$ cat src/rtl/code_lock_fsm.sv
// Keypad code lock: per-button release detectors feed an attempt/timeout/lockout FSM.
// Latency: release seen by detector next edge, state/flags one edge later. Optional relock: CODE_LOCK_RELOCK_EN.
module code_lock_fsm #(
    parameter  int NUM_BTN        = 4,
    parameter  int CODE_LEN       = 4,
    parameter  int MAX_ATTEMPTS   = 3,
    parameter  int TIMEOUT_CYCLES = 1_000_000_000,
    localparam int IDX_W          = (NUM_BTN > 2) ? $clog2(NUM_BTN) : 1,
    localparam int CNT_W          = $clog2(CODE_LEN + 1)
) (
    input  logic                      clk,
    input  logic                      reset,
    input  logic [NUM_BTN-1:0]        btn,
    input  logic [CODE_LEN*IDX_W-1:0] code_seq,
    input  logic                      lock,
    output logic                      unlocked,
    output logic                      locked_out,
    output logic [3:0]                attempts_left,
    output logic [CNT_W-1:0]          entry_cnt,
    output logic [6:0]                ssg_d
);

    localparam logic [CNT_W-1:0] LEN_C    = CNT_W'(CODE_LEN);
    localparam logic [3:0]       MAX_C    = 4'(MAX_ATTEMPTS);
    localparam logic [31:0]      TMO_LAST = 32'(TIMEOUT_CYCLES - 1);
    localparam logic [6:0]       SSG_0    = 7'b1000000;
    localparam logic [6:0]       SSG_9    = 7'b0010000;
    localparam logic [6:0]       SSG_E    = 7'b0000110;

    typedef enum logic [1:0] {
        D_WAIT,
        D_HELD,
        D_REL
    } det_t;

    typedef enum logic [2:0] {
        S_IDLE,
        S_ENTRY,
        S_ERROR,
        S_UNLOCKED,
        S_LOCKOUT
    } state_t;

    det_t             r_det [NUM_BTN];
    state_t           r_state;
    logic [CNT_W-1:0] r_cnt;
    logic [3:0]       r_att;
    logic [31:0]      r_tmr;
    logic             r_unlocked;
    logic             r_locked_out;
    logic [6:0]       r_ssg;

    logic [NUM_BTN-1:0] w_rel;
    logic [IDX_W-1:0]   w_idx;
    logic [IDX_W-1:0]   w_exp;
    logic               w_any;
    logic               w_valid;
    logic               w_hit;
    logic               w_tmo;
    logic [CNT_W-1:0]   w_cnt_inc;
    logic [31:0]        w_tmr_inc;

    // REL lasts exactly one cycle, so each release yields a single pulse.
    always_ff @(posedge clk or posedge reset) begin
        if (reset) begin
            for (int k = 0; k < NUM_BTN; k++) r_det[k] <= D_WAIT;
        end else begin
            for (int k = 0; k < NUM_BTN; k++) begin
                case (r_det[k])
                    D_WAIT:  if (btn[k])  r_det[k] <= D_HELD;
                    D_HELD:  if (!btn[k]) r_det[k] <= D_REL;
                    default: r_det[k] <= D_WAIT;
                endcase
            end
        end
    end

    always_comb begin
        w_rel = '0;
        w_idx = '0;
        for (int k = 0; k < NUM_BTN; k++) begin
            w_rel[k] = (r_det[k] == D_REL);
            if (r_det[k] == D_REL) w_idx = IDX_W'(k);
        end
    end

    always_comb begin
        w_exp = '0;
        for (int i = 0; i < CODE_LEN; i++) begin
            if (r_cnt == CNT_W'(i)) w_exp = code_seq[i*IDX_W +: IDX_W];
        end
    end

    assign w_any     = |w_rel;
    assign w_valid   = $onehot(w_rel);
    assign w_hit     = w_valid && (w_idx == w_exp);
    assign w_tmo     = (r_tmr == TMO_LAST);
    assign w_cnt_inc = r_cnt + 1'b1;
    assign w_tmr_inc = (r_tmr == '1) ? r_tmr : r_tmr + 32'd1;

`ifndef CODE_LOCK_RELOCK_EN
    logic w_unused_lock;
    assign w_unused_lock = lock;
`endif

    // ERROR keeps absorbing entries until a full code length has been taken,
    // then spends one cycle charging the failed attempt.
    always_ff @(posedge clk or posedge reset) begin
        if (reset) begin
            r_state      <= S_IDLE;
            r_cnt        <= '0;
            r_att        <= MAX_C;
            r_tmr        <= '0;
            r_unlocked   <= 1'b0;
            r_locked_out <= 1'b0;
            r_ssg        <= SSG_0;
        end else begin
            case (r_state)
                S_IDLE: begin
                    if (w_any) begin
                        r_cnt <= w_cnt_inc;
                        r_tmr <= '0;
                        if (!w_hit) begin
                            r_state <= S_ERROR;
                        end else if (w_cnt_inc == LEN_C) begin
                            r_state    <= S_UNLOCKED;
                            r_unlocked <= 1'b1;
                            r_ssg      <= SSG_9;
                            r_att      <= MAX_C;
                        end else begin
                            r_state <= S_ENTRY;
                        end
                    end
                end
                S_ENTRY: begin
                    if (w_tmo) begin
                        r_state      <= S_LOCKOUT;
                        r_locked_out <= 1'b1;
                        r_ssg        <= SSG_E;
                    end else begin
                        r_tmr <= w_tmr_inc;
                        if (w_any) begin
                            r_cnt <= w_cnt_inc;
                            if (!w_hit) begin
                                r_state <= S_ERROR;
                            end else if (w_cnt_inc == LEN_C) begin
                                r_state    <= S_UNLOCKED;
                                r_unlocked <= 1'b1;
                                r_ssg      <= SSG_9;
                                r_att      <= MAX_C;
                                r_tmr      <= '0;
                            end
                        end
                    end
                end
                S_ERROR: begin
                    if (w_tmo) begin
                        r_state      <= S_LOCKOUT;
                        r_locked_out <= 1'b1;
                        r_ssg        <= SSG_E;
                    end else if (r_cnt == LEN_C) begin
                        r_cnt <= '0;
                        r_tmr <= '0;
                        r_att <= r_att - 4'd1;
                        if (r_att == 4'd1) begin
                            r_state      <= S_LOCKOUT;
                            r_locked_out <= 1'b1;
                            r_ssg        <= SSG_E;
                        end else begin
                            r_state <= S_IDLE;
                        end
                    end else begin
                        r_tmr <= w_tmr_inc;
                        if (w_any) r_cnt <= w_cnt_inc;
                    end
                end
                S_UNLOCKED: begin
`ifdef CODE_LOCK_RELOCK_EN
                    if (lock) begin
                        r_state    <= S_IDLE;
                        r_unlocked <= 1'b0;
                        r_ssg      <= SSG_0;
                        r_cnt      <= '0;
                        r_att      <= MAX_C;
                    end
`endif
                end
                default: begin
                end
            endcase
        end
    end

    assign unlocked      = r_unlocked;
    assign locked_out    = r_locked_out;
    assign attempts_left = r_att;
    assign entry_cnt     = r_cnt;
    assign ssg_d         = r_ssg;

endmodule

$ cat config.mk
export PLATFORM = ihp-sg13g2
export DESIGN_NAME = code_lock_fsm
export DESIGN_NICKNAME = d
export VERILOG_FILES = /design/src/rtl/code_lock_fsm.sv
export SDC_FILE = /design/constraint.sdc
export NUM_CORES = 1
export LEC_CHECK = 0
export BUFFER_PORTS_ARGS = -buffer_cell sg13g2_buf_2
export CELL_PAD_IN_SITES_DETAIL_PLACEMENT = 1
export CELL_PAD_IN_SITES_GLOBAL_PLACEMENT = 2
export CORE_UTILIZATION = 43
export CTS_BUF_LIST = sg13g2_buf_4 sg13g2_buf_8
export DETAILED_ROUTE_END_ITERATION = 6
export HOLD_SLACK_MARGIN = 0.12
export PLACE_DENSITY_LB_ADDON = 0.1
export SETUP_SLACK_MARGIN = 0.02
export SLEW_MARGIN = 20
export SYNTH_ARGS = -nofsm -noshare
export SYNTH_HDL_FRONTEND = slang
export SYNTH_SLANG_ARGS = --single-unit
$ cat constraint.sdc
create_clock -name clk -period 4.15 [get_ports clk]
set_input_delay 0.415 -clock clk [delete_from_list [all_inputs] [get_ports clk]]
set_output_delay 0.415 -clock clk [all_outputs]
set_load 0.02 [all_outputs]
# Yosys cells after proc, flatten, opt, wreduce, memory -nomap -nowiden
# Cells that the tools add are included.
# word_totals
reg_bits	59
latch_bits	0
ramBits	0
mem_bits_ro	0
output_inout_bits	16
elab_cells	145
memories	0
# op_classes
add_sub_neg	6
multipliers	0
n_div	0
order_cmp	0
n_eq_ne	37
shifts	0
n_mux	69
bitwise_logic	0
reduce_logical	22
# op_table
cell	count
$mux 32	8
$pmux 32 s3	1
$mux 7	7
$mux 3	12
$add 32x1->32 const B	1
$eq 32x30->1 const B	1
$eq 32x32->1 const B	1
$mux 2	16
$ne 2x2->1 const B	13
$mux 4	6
$pmux 7 s3	1
$pmux 3 s3	2
$pmux 2 s2	4
$pmux 4 s3	1
$reduce_and 4->1	3
$reduce_and 2->1	5
$eq 3x1->1 const B	3
$eq 3x2->1 const B	3
$mux 1	9
$ne 3x3->1 const B	3
$eq 2x1->1 const B	4
$eq 2x2->1 const B	4
$logic_not 2->1	4
$eq 3x3->1 const B	2
other kinds (15)	20

# Longest topological paths before layout
# Gate-level depths: netlist of run 1.
# logic_depth
word_depth	11
mapped_depth	11
mapped_depth_nobuf	7

# Worst setup path before layout of run 1
# No wires, ideal clock.
# synth_timing
path_kind	reg-to-reg
startpoint	register r_cnt[0] (netlist: entry_cnt[0])
endpoint	register r_tmr[18]
setup_ns	0.129
arrival_ns	1.454
setup_slack_ns	2.567
path_stages_with_launch	12
synth_period_minus_slack_ns	1.583
path_cell_list	dfrbpq_1 > buf_2 > mux2_1 > a22oi_1 > or2_1 > a221oi_1 > buf_1 > o21ai_1 > buf_1 > buf_2 > o21ai_1 > a22oi_1
# synth_between
elab_chain_len	11
elab_cells_between_ends	20
# synth_rtl
element	line_no	rtl
from (decl)	46	logic [CNT_W-1:0] r_cnt;
from (signal assigned)	121	r_cnt <= w_cnt_inc;
from (signal assigned)	143	r_cnt <= w_cnt_inc;
from (signal assigned)	174	if (w_any) r_cnt <= w_cnt_inc;
$logic_not 3->1	90	if (r_cnt == CNT_W'(i)) w_exp = code_seq[i*IDX_W +: IDX_W];
$mux 2 (4 in a row)	90	
$eq 2x2->1	96	assign w_hit = w_valid && (w_idx == w_exp);
$logic_and 1x1->1	96	
$mux 32	144	if (!w_hit) begin
$mux 32	142	if (w_any) begin
$mux 32	136	if (w_tmo) begin
$pmux 32 s3 *	118	case (r_state)
to (signal assigned)	141	r_tmr <= w_tmr_inc;
to (signal assigned)	173	r_tmr <= w_tmr_inc;
to (decl)	48	logic [31:0] r_tmr;
# Mark *: on every way between the ends. The rest lies on a longest branch, timed or not. The select of a mux whose other input is x is not followed.
# A chain may end at the register's enable or synchronous reset.

# Worst setup path after layout of run 1
# layout_timing
startpoint	register r_cnt[1] (netlist: entry_cnt[1])
endpoint	register r_tmr[31]
# The elaborated chain is that of the path after synthesis.

==> results_dict.tcl, run 1 <==
set metrics [dict create \
    syn_to_final_growth_pct 12.2 \
    slew_headroom_pct 76.9 \
    worstPathRequired_ns 4.35 \
    wl_per_cell_um 25.5 \
    drv_fanout 1 \
    cp.arrival_ns 2.52 \
    initialDrtViolationCount 160 \
    postSynthCellCount 415 \
    synth_nets 430 \
    grt_max_degree 17 \
    wl_metal4_um 102 \
    drv_slew 0 \
    critical_path_class "register to register" \
    netlist_area_um2 6170 \
    hold_viol 0 \
    antenna_cells 0 \
    synthTopCellsByArea "dfrbpq_1 47%, a21oi_1 7.5%, o21ai_1 5.3%" \
    insertion_delay_ns 0.33 \
    fmax_mhz 433 \
    grt_pass1_wl_um 19900 \
    fin_nets 489 \
    drt_wl_total_um 12200 \
    dp_slack_ns 1.74 \
    rr_startpoint "entry_cnt[1]$_DFFE_PP0P_" \
    synth_top_cell_area_share_pct 46.9 \
    gp_congestion 0.456 \
    top_layer_used "Metal5" \
    max-clock-path-buffers 2 \
    ff2ff_path_depth 9 \
    drv_cap 0 \
    core_area_um2 13900 \
    first_pass_iters 4 \
    vias 3040 \
    cts_tree "built" \
    overflow 0 \
    wl_metal3_um 5440 \
    ios 31 \
    rsz0062_at_grt "no" \
    fin_crit_sh_pct 55.7 \
    ir_drop_mv 4.34 \
    post-dp-hpwl_um 9310 \
    violations "max-fanout violations" \
    tns_ns 0 \
    swShare_pct 28.4 \
    switching_power_w 0.000524 \
    drive_gt1_share_pct 10.7 \
    regToRegEndpoint "r_tmr[31]$_DFFE_PP0P_" \
    crit_path_end_kind "register" \
    power.leakage_nw 427 \
    clock-sinks 59 \
    worst_slack_ns 1.84 \
    setup_viol 0 \
    ctsResizeCount 0 \
    internal_power_w 0.00132 \
    row_count 31 \
    yosysWarnings 1 \
    drc 0 \
    drt-vias-per-instance 6.37 \
    tightest_slew_ns 0.580 \
    start_util_pct 44.2 \
    cts_buffers 17 \
    avgSynthCellArea_um2 14.9 \
    port_buffers 29 \
    final.setup_skew_ns 0.00491 \
    synth_top_area_cell "dfrbpq_1" \
    post-cts-setup-buffer-count 0 \
    holdBufCountCts 0 \
    cts_htree_levels 4 \
    p_seq_share_pct 48.5 \
    ant_nets 0 \
    die_y_um 155 \
    die_w_um 155 \
    hold_start "btn[1]" \
    synth.distinct_cells 30 \
    ys_ff_latch 59 \
    antenna_found_initial 0 \
    grt.total_usage_pct 7.22 \
    power_frac_comb_pct 26.4 \
    tap_cells 0 \
    nFillCells 968 \
    critPathLaunchType "register" \
    path_clk_slew_ns 0.03 \
    hp-class "input port to register" \
    hold_depth 2 \
    synth-seq-area-share_pct 46.9 \
    fp.dieArea_um2 23900 \
    metal2_length_um 6630 \
    power_density_nw_per_um2 267 \
    status "finished with violations" \
    clockRootBuffer "buf_4" \
    min_period_ns 2.31 \
    rrSetupSlack_ns 1.84 \
    grt_pass1_vias 3203 \
    min_to "r_det[5]$_DFFE_PP0P_" \
    pwr-share-clk_pct 25.1 \
    cp_max_fo 8 \
]
[cells by family (layout without fill, tap and decap cells)]
group,after synthesis,in the layout,synth area share (%)
AO/OA/AOI/OAI,110,110,17.2
XOR/XNOR,1,1,0.235
buffers and inverters,48,110,4.97
flip-flops,59,59,46.9
multiplexers,9,9,2.65
AND/OR/NAND/NOR,188,188,28.0
[synthesized netlist by cell type]
library cell	n
dfrbpq_1	59
a21oi_1	51
nand2_1	37
o21ai_1	36
inv_1	30
nor2_1	29
nand3_1	18
and2_1	15
nand2b_1	15
nand4_1	15
nor2b_1	15
a22oi_1	13
buf_1	11
mux2_1	9
nor3_1	9
or2_1	8
a21o_1	7
buf_2	7
nor4_1	7
and4_1	6
a221oi_1	3
and3_1	3
or4_1	3
nand3b_1	2
nor3_2	2
nand2_2	1
nor4_2	1
or2_2	1
or3_1	1
xnor2_1	1
[metrics by stage]
stage	hold WS, ns	instances	power (W)	area [µm²]	util, %
2_1_floorplan	0.237	415	0.00125	6170	-
3_3_place_gp	0.246	455	0.00138	6500	46.6
3_5_place_dp	0.255	455	0.00139	6500	46.6
4_1_cts	0.187	477	0.00186	6910	49.6
5_1_grt	0.174	477	0.00196	6910	49.6
6_report	0.203	477	0.00185	6910	49.6
[flip-flops by register name (all words and copies together) (netlist names)]
| name | cells |
|---|---|
| locked_out | 1 |
| r_det | 8 |
| unlocked | 1 |
| ssg_d | 7 |
| r_state | 3 |
| attempts_left | 4 |
| r_tmr | 32 |
| entry_cnt | 3 |
[power groups by stage]
stage | Sequential (W) | Clock, W | Combinational [W]
2_1_floorplan | 0.000906 | 0 | 0.000344
3_3_place_gp | 0.000903 | 0 | 0.000479
3_5_place_dp | 0.000904 | 0 | 0.000490
4_1_cts | 0.000897 | 0.000472 | 0.000492
5_1_grt | 0.000904 | 0.000503 | 0.000554
6_report | 0.000895 | 0.000463 | 0.000488
[metal layers]
metal	vias up	track usage [%]
Metal5	-	0
Metal1	1624	-
Metal2	1387	18.4
Metal3	27	11.3
Metal4	2	0
[cell usage in the layout (no fill, tap or decap), types with 3 or more instances in the layout]
cell type	netlist	routed
nand2_1	37	37
buf_8	0	16
o21ai_1	36	36
nor2b_1	15	15
a21o_1	7	7
nand4_1	15	15
buf_1	11	29
dfrbpq_1	59	59
buf_2	7	29
and3_1	3	3
a221oi_1	3	3
nor3_1	9	9
or4_1	3	3
or2_1	8	8
a21oi_1	51	51
mux2_1	9	9
inv_1	30	35
and2_1	15	15
and4_1	6	6
nand3_1	18	18
a22oi_1	13	13
nor4_1	7	7
nor2_1	29	29
nand2b_1	15	15
[worst max-delay path by stage]
stage / start / end / slack, ns
floorplan: reset / attempts_left[0]$_DFFE_PP1P_ / 2.49
global placement: code_seq[5] / r_tmr[31]$_DFFE_PP0P_ / 1.80
detailed placement: code_seq[5] / r_tmr[31]$_DFFE_PP0P_ / 1.74
CTS: entry_cnt[1]$_DFFE_PP0P_ / r_tmr[0]$_DFFE_PP0P_ / 1.78
global route: entry_cnt[1]$_DFFE_PP0P_ / r_tmr[31]$_DFFE_PP0P_ / 1.52
finish: entry_cnt[1]$_DFFE_PP0P_ / r_tmr[31]$_DFFE_PP0P_ / 1.84
[worst max-delay path: stages, from the launching register on]
cell	delay (ns)
dfrbpq_1	0.24
nor2b_1	0.21
a22oi_1	0.14
or4_1	0.22
a221oi_1	0.45
o21ai_1	0.33
buf_1	0.21
buf_1	0.18
inv_1	0.11
a22oi_1	0.08
[cell type report]
class,count,area (µm²),share of cell area [%]
flip-flops and latches,59,2890,41.8
multi-input cells,308,2970,42.9
repair buffers,58,474,6.85
inverters,30,163,2.36
clock buffers,17,392,5.67
clock inverters,5,27.2,0.394
Note: power is estimated with default switching activity, not from simulation.
==> run 2, diff against run 1 <==
- CORE_UTILIZATION: 43 -> 36
- clock period: 4.15 -> 2.1 ns (I/O delays scaled with it)
==> run 2 against run 1 <==
The run still ends with max-fanout violations unresolved. Sequential power is 98% higher. Maximum frequency is 22% higher. Register-to-register slack worse by 1.6 ns. Wire length is 4.6% higher. Cell count is 2.9% higher. Critical path type unchanged. Non-clock buffer count is 14 higher. Power is 100% higher. Combinational power is 110% higher. Critical path depth stayed put. Sequential share of layout area is 0.92 points lower.
==> results_dict.tcl, run 2 (synthesized netlist as in run 1, its figures left out) <==
set metrics [dict create \
    status "finished with violations" \
    violations "max-fanout violations" \
    cts_tree "built" \
    clockRootBuffer "buf_4" \
    syn_to_final_growth_pct 14.7 \
    hold_ws_ns 0.228 \
    fin_crit_sh_pct 90.0 \
    fmax_mhz 529 \
    drive_gt1_share_pct 11.8 \
    cp_slowest_cell "a221oi_1" \
    crit_end "r_tmr[9]$_DFFE_PP0P_" \
    ir_drop_mv 6.85 \
    ios 31 \
    nFillCells 1203 \
    critPathMaxStageDelay_ns 0.30 \
    cp_max_fo 8 \
    vias 3158 \
    rrSetupSlack_ns 0.21 \
    cp.arrival_ns 2.10 \
    fin_nets 503 \
    cp_cell_sequence "nor2b_1, a22oi_1, or4_1, a221oi_1, o21ai_1, buf_1, buf_1, nand4_1, nand3_1" \
    ant_nets 0 \
    hold_viol 0 \
    multi_input_area_um2 2970 \
    start_util_pct 36.7 \
    grt_pass1_wl_um 21100 \
    die_y_um 166 \
    row_count 34 \
    tap_cells 0 \
    cts_htree_levels 4 \
    drt-vias-per-instance 6.43 \
    worstPathRequired_ns 2.31 \
    first_pass_iters 4 \
    die_w_um 166 \
    ctsResizeCount 0 \
    crit_path_end_kind "register" \
    final_common_cell "dfrbpq_1" \
    rr_startpoint "entry_cnt[1]$_DFFE_PP0P_" \
    critPathLaunchType "register" \
    drv_fanout 1 \
    drt_wl_total_um 12700 \
    drc 0 \
    drv_slew 0 \
    tns_ns 0 \
    power.leakage_nw 595 \
    grt.total_usage_pct 6.58 \
    power_density_nw_per_um2 526 \
    post-dp-hpwl_um 9600 \
    antenna_found_initial 0 \
    finalNonFillerCells 491 \
    seq_area_um2 2890 \
    ff2ff_path_depth 9 \
    critical_path_class "register to register" \
    startpoint "entry_cnt[1]$_DFFE_PP0P_" \
    slew_headroom_pct 87.7 \
    grt_pass1_vias 3343 \
    cts_buffers 17 \
    initialDrtViolationCount 125 \
    antenna_cells 0 \
    largest-register "r_tmr" \
    drv_cap 0 \
    overflow 0 \
    insertion_delay_ns 0.33 \
    grt_max_degree 17 \
    dp_cells 465 \
    setup_viol 0 \
    gp_congestion 0.463 \
    regToRegEndpoint "r_tmr[9]$_DFFE_PP0P_" \
    largest_register_ffs 32 \
    min_period_ns 1.89 \
    clock-sinks 59 \
    final.setup_skew_ns 0.00877 \
    layout_common_cells "59 x dfrbpq_1, 51 x a21oi_1, 37 x nand2_1, 36 x o21ai_1" \
    core_area_um2 16800 \
    fp.dieArea_um2 27500 \
    port_buffers 29 \
    tightest_slew_ns 0.308 \
    rsz0062_at_grt "no" \
    hp-class "input port to async pin" \
    max-clock-path-buffers 2 \
    wl_per_cell_um 25.9 \
    path_clk_slew_ns 0.03 \
    cp_common_cell "buf_1" \
]
[run 2: cell count changes in the layout (fill, tap and decap cells not counted), sizes merged]
| cell | previous run | this run |
|---|---|---|
| dlygate4sd3 | 0 | 4 |
| buf | 75 | 85 |
[run 2: how the worst min path moves through the flow]
stage / start / depth (start not counted) / slack [ns] / end
final: reset / 2 / 0.23 / r_det[4]$_DFFE_PP0P_
after global routing: reset / 2 / 0.24 / r_det[4]$_DFFE_PP0P_
after CTS: reset / 2 / 0.22 / r_det[4]$_DFFE_PP0P_
after detailed placement: ssg_d[0]$_DFFE_PP0P_ / 2 / 0.26 / ssg_d[0]$_DFFE_PP0P_
after global placement: r_det[1]$_DFFE_PP0P_ / 1 / 0.25 / r_det[0]$_DFFE_PP0P_
after floorplan: r_det[1]$_DFFE_PP0P_ / 1 / 0.24 / r_det[0]$_DFFE_PP0P_
[run 2: worst max-delay path: cells and delay by family (launching register included)]
kind	cells	cell delay (ns)
and+or+nand+nor	4	0.59
AOI/OAI and AO/OA	3	0.55
buffers and inverters	2	0.37
DFF	1	0.25
[run 2: power breakdown]
| group | total, W | internal (W) | switching, W |
|---|---|---|---|
| clock | 0.000925 | 0.000580 | 0.000345 |
| combinational | 0.00102 | 0.000380 | 0.000642 |
| sequential | 0.00177 | 0.00169 | 0.0000847 |
[run 2: timing repair]
item | CTS | global route
endpoints found under the hold margin | 8 | 0
setup buffers | 0 | 0
hold buffers | 4 | 0
[run 2: layer usage]
metal / up-vias / wire length (µm) / global-route usage (%)
Metal3: 30 / 5930 / 10.9
Metal1: 1656 / - / -
Metal5: - / 0 / 0
Metal4: 0 / 114 / 0
Metal2: 1472 / 6690 / 16.0
[run 2: metrics by stage]
stage	utilization (%)	power, W	worst slack [ns]	area [µm²]
global route	42.1	0.00394	0.0203	7070
floorplan	-	0.00247	0.517	6170
finish	42.1	0.00372	0.209	7070
CTS	42.1	0.00376	0.209	7070
global placement	39.3	0.00278	0.237	6590
detailed placement	39.3	0.00281	0.222	6590
[run 2: final cells by class]
type,instances,share of cell area [%]
multi-input combinational,308,42.0
sequential,59,40.9
timing repair buffer,72,8.90
clock buffer,17,5.54
inverter,30,2.31
clock inverter,5,0.385
==> run 3, diff against run 2 <==
- CELL_PAD_IN_SITES_GLOBAL_PLACEMENT: 2 -> 1
- CORE_UTILIZATION: 36 -> 44
- GPL_TIMING_DRIVEN: not set -> 0
==> run 3 against run 2 <==
Register-to-register slack got worse by 0.07 ns. Core utilization rose by 12 points. Sequential share of layout area fell by 0.70 points. The flow still finishes with violations (max-fanout violations). Largest cell class unchanged. Power rose by 4.2%. Cell area rose by 1.7%.
==> results_dict.tcl, run 3 (synthesized netlist as in run 1, its figures left out) <==
set metrics [dict create \
    die_w_um 153 \
    core_area_um2 13400 \
    largest-register "r_tmr" \
    insertion_delay_ns 0.33 \
    swShare_pct 30.2 \
    cp_max_fo 8 \
    fin_nets 514 \
    pwr-share-clk_pct 23.8 \
    hp-class "register to register" \
    start_util_pct 46.0 \
    setup_viol 0 \
    tap_cells 0 \
    ir_drop_mv 7.36 \
    slew_headroom_pct 83.2 \
    ant_nets 0 \
    status "finished with violations" \
    fin_crit_sh_pct 93.4 \
    final.setup_skew_ns 0.00786 \
    power_frac_comb_pct 30.7 \
    violations "max-fanout violations" \
    antenna_found_initial 0 \
    clockRootBuffer "buf_4" \
    largest_register_ffs 32 \
    crit_path_end_kind "register" \
    drt-vias-per-instance 6.57 \
    port_buffers 29 \
    wl_per_cell_um 28.3 \
    regToRegEndpoint "r_tmr[25]$_DFFE_PP0P_" \
    ff2ff_path_depth 13 \
    placed_area_um2 6610 \
    fp.dieArea_um2 23500 \
    cp.arrival_ns 2.16 \
    worstPathRequired_ns 2.30 \
    grt_pass1_vias 3446 \
    drv_fanout 1 \
    ios 31 \
    utilization_pct 53.7 \
    grt_pass1_wl_um 22600 \
    grt.total_usage_pct 8.45 \
    rrSetupSlack_ns 0.14 \
    min_to "r_det[0]$_DFFE_PP0P_" \
    syn_to_final_growth_pct 16.7 \
    switching_power_w 0.00117 \
    tightest_slew_ns 0.422 \
    critical_path_class "register to register" \
    initialDrtViolationCount 181 \
    internal_power_w 0.00270 \
    p_seq_share_pct 45.5 \
    vias 3299 \
    rsz0062_at_grt "no" \
    overflow 0 \
    post-dp-hpwl_um 10600 \
    gp_congestion 0.455 \
    drv_slew 0 \
    final_common_cell "dfrbpq_1" \
    die_y_um 153 \
    layout_common_cells "59 x dfrbpq_1, 51 x a21oi_1, 45 x buf_2, 37 x nand2_1, 36 x o21ai_1" \
    stdcell_area_um2 7190 \
    antenna_cells 0 \
    multi_input_area_um2 2980 \
    cts_htree_levels 4 \
    fmax_mhz 510 \
    rr_startpoint "entry_cnt[0]$_DFFE_PP0P_" \
    hold_viol 0 \
    drc 0 \
    power_density_nw_per_um2 539 \
    clock-sinks 59 \
    nFillCells 933 \
    row_count 30 \
    seq_area_um2 2890 \
    power.leakage_nw 375 \
    cts_buffers 17 \
    hold_depth 1 \
    drv_cap 0 \
    drt_wl_total_um 14200 \
    cts_tree "built" \
    drive_gt1_share_pct 14.3 \
    min_period_ns 1.96 \
    hold_start "r_det[1]$_DFFE_PP0P_" \
    max-clock-path-buffers 2 \
    first_pass_iters 4 \
    critPathLaunchType "register" \
    path_clk_slew_ns 0.03 \
    grt_max_degree 17 \
]
run 3: through the flow:
stage,setup WS (ns),std cells,setup TNS [ns],hold slack (ns),power [W]
floorplan,0.517,415,0,0.237,0.00247
global placement,0.105,444,0,0.248,0.00279
detailed placement,-0.0879,469,-1.10,0.259,0.00289
CTS,0.0336,496,0,0.267,0.00385
global route,0.00297,502,0,0.287,0.00409
finish,0.138,502,0,0.261,0.00388
run 3: worst max path at each step:
stage | startpoint | to | cells after the start
3_3_place_gp | r_tmr[0]$_DFFE_PP0P_ | r_tmr[21]$_DFFE_PP0P_ | 7
3_5_place_dp | entry_cnt[0]$_DFFE_PP0P_ | r_tmr[8]$_DFFE_PP0P_ | 13
5_1_grt | entry_cnt[0]$_DFFE_PP0P_ | r_tmr[25]$_DFFE_PP0P_ | 13
6_report | entry_cnt[0]$_DFFE_PP0P_ | r_tmr[25]$_DFFE_PP0P_ | 13
4_1_cts | r_tmr[9]$_DFFE_PP0P_ | r_tmr[19]$_DFFE_PP0P_ | 11
2_1_floorplan | entry_cnt[0]$_DFFE_PP0P_ | r_tmr[18]$_DFFE_PP0P_ | 11
run 3: layout make-up:
class                           count  area share (%)
Multi-Input combinational cell    308            41.4
Sequential cell                    59            40.2
Timing Repair Buffer               65            8.27
Clock buffer                       17            5.45
Inverter                           30            2.27
Buffer                             18            2.04
Clock inverter                      5           0.378
run 3: per-layer routing:
layer   GRT usage [%]  vias to the layer above  routed length (µm)
Metal1              -                     1671                   -
Metal2           21.3                     1566                7540
Metal3           13.4                       62                6330
Metal4              0                        0                 332
Metal5              0                        -                   0
run 3: worst max-delay path: stages, from the launching register on:
cell and delay [ns]:
dfrbpq_1 0.23, buf_2 0.11, buf_2 0.12, mux2_1 0.18, a22oi_1 0.14, or2_1 0.12
a221oi_1 0.07, buf_2 0.14, o21ai_1 0.12, buf_2 0.14, buf_2 0.11, buf_2 0.14
o21ai_1 0.10, a21oi_1 0.10
run 3: timing repair:
item | CTS | global route
resized for setup | 4 | 11
pin swaps | 1 | 3
setup endpoints to repair | 28 | 28
hold buffers | 4 | 0
endpoints found under the hold margin | 8 | 0
setup buffers | 1 | 6
run 3: power by group through the flow:
stage                     clock (W)  sequential [W]  combinational (W)
final                      0.000923         0.00176            0.00119
after global routing        0.00100         0.00178            0.00131
after CTS                  0.000943         0.00176            0.00114
after detailed placement          0         0.00178            0.00111
after global placement            0         0.00178            0.00101
after floorplan                   0         0.00179           0.000680
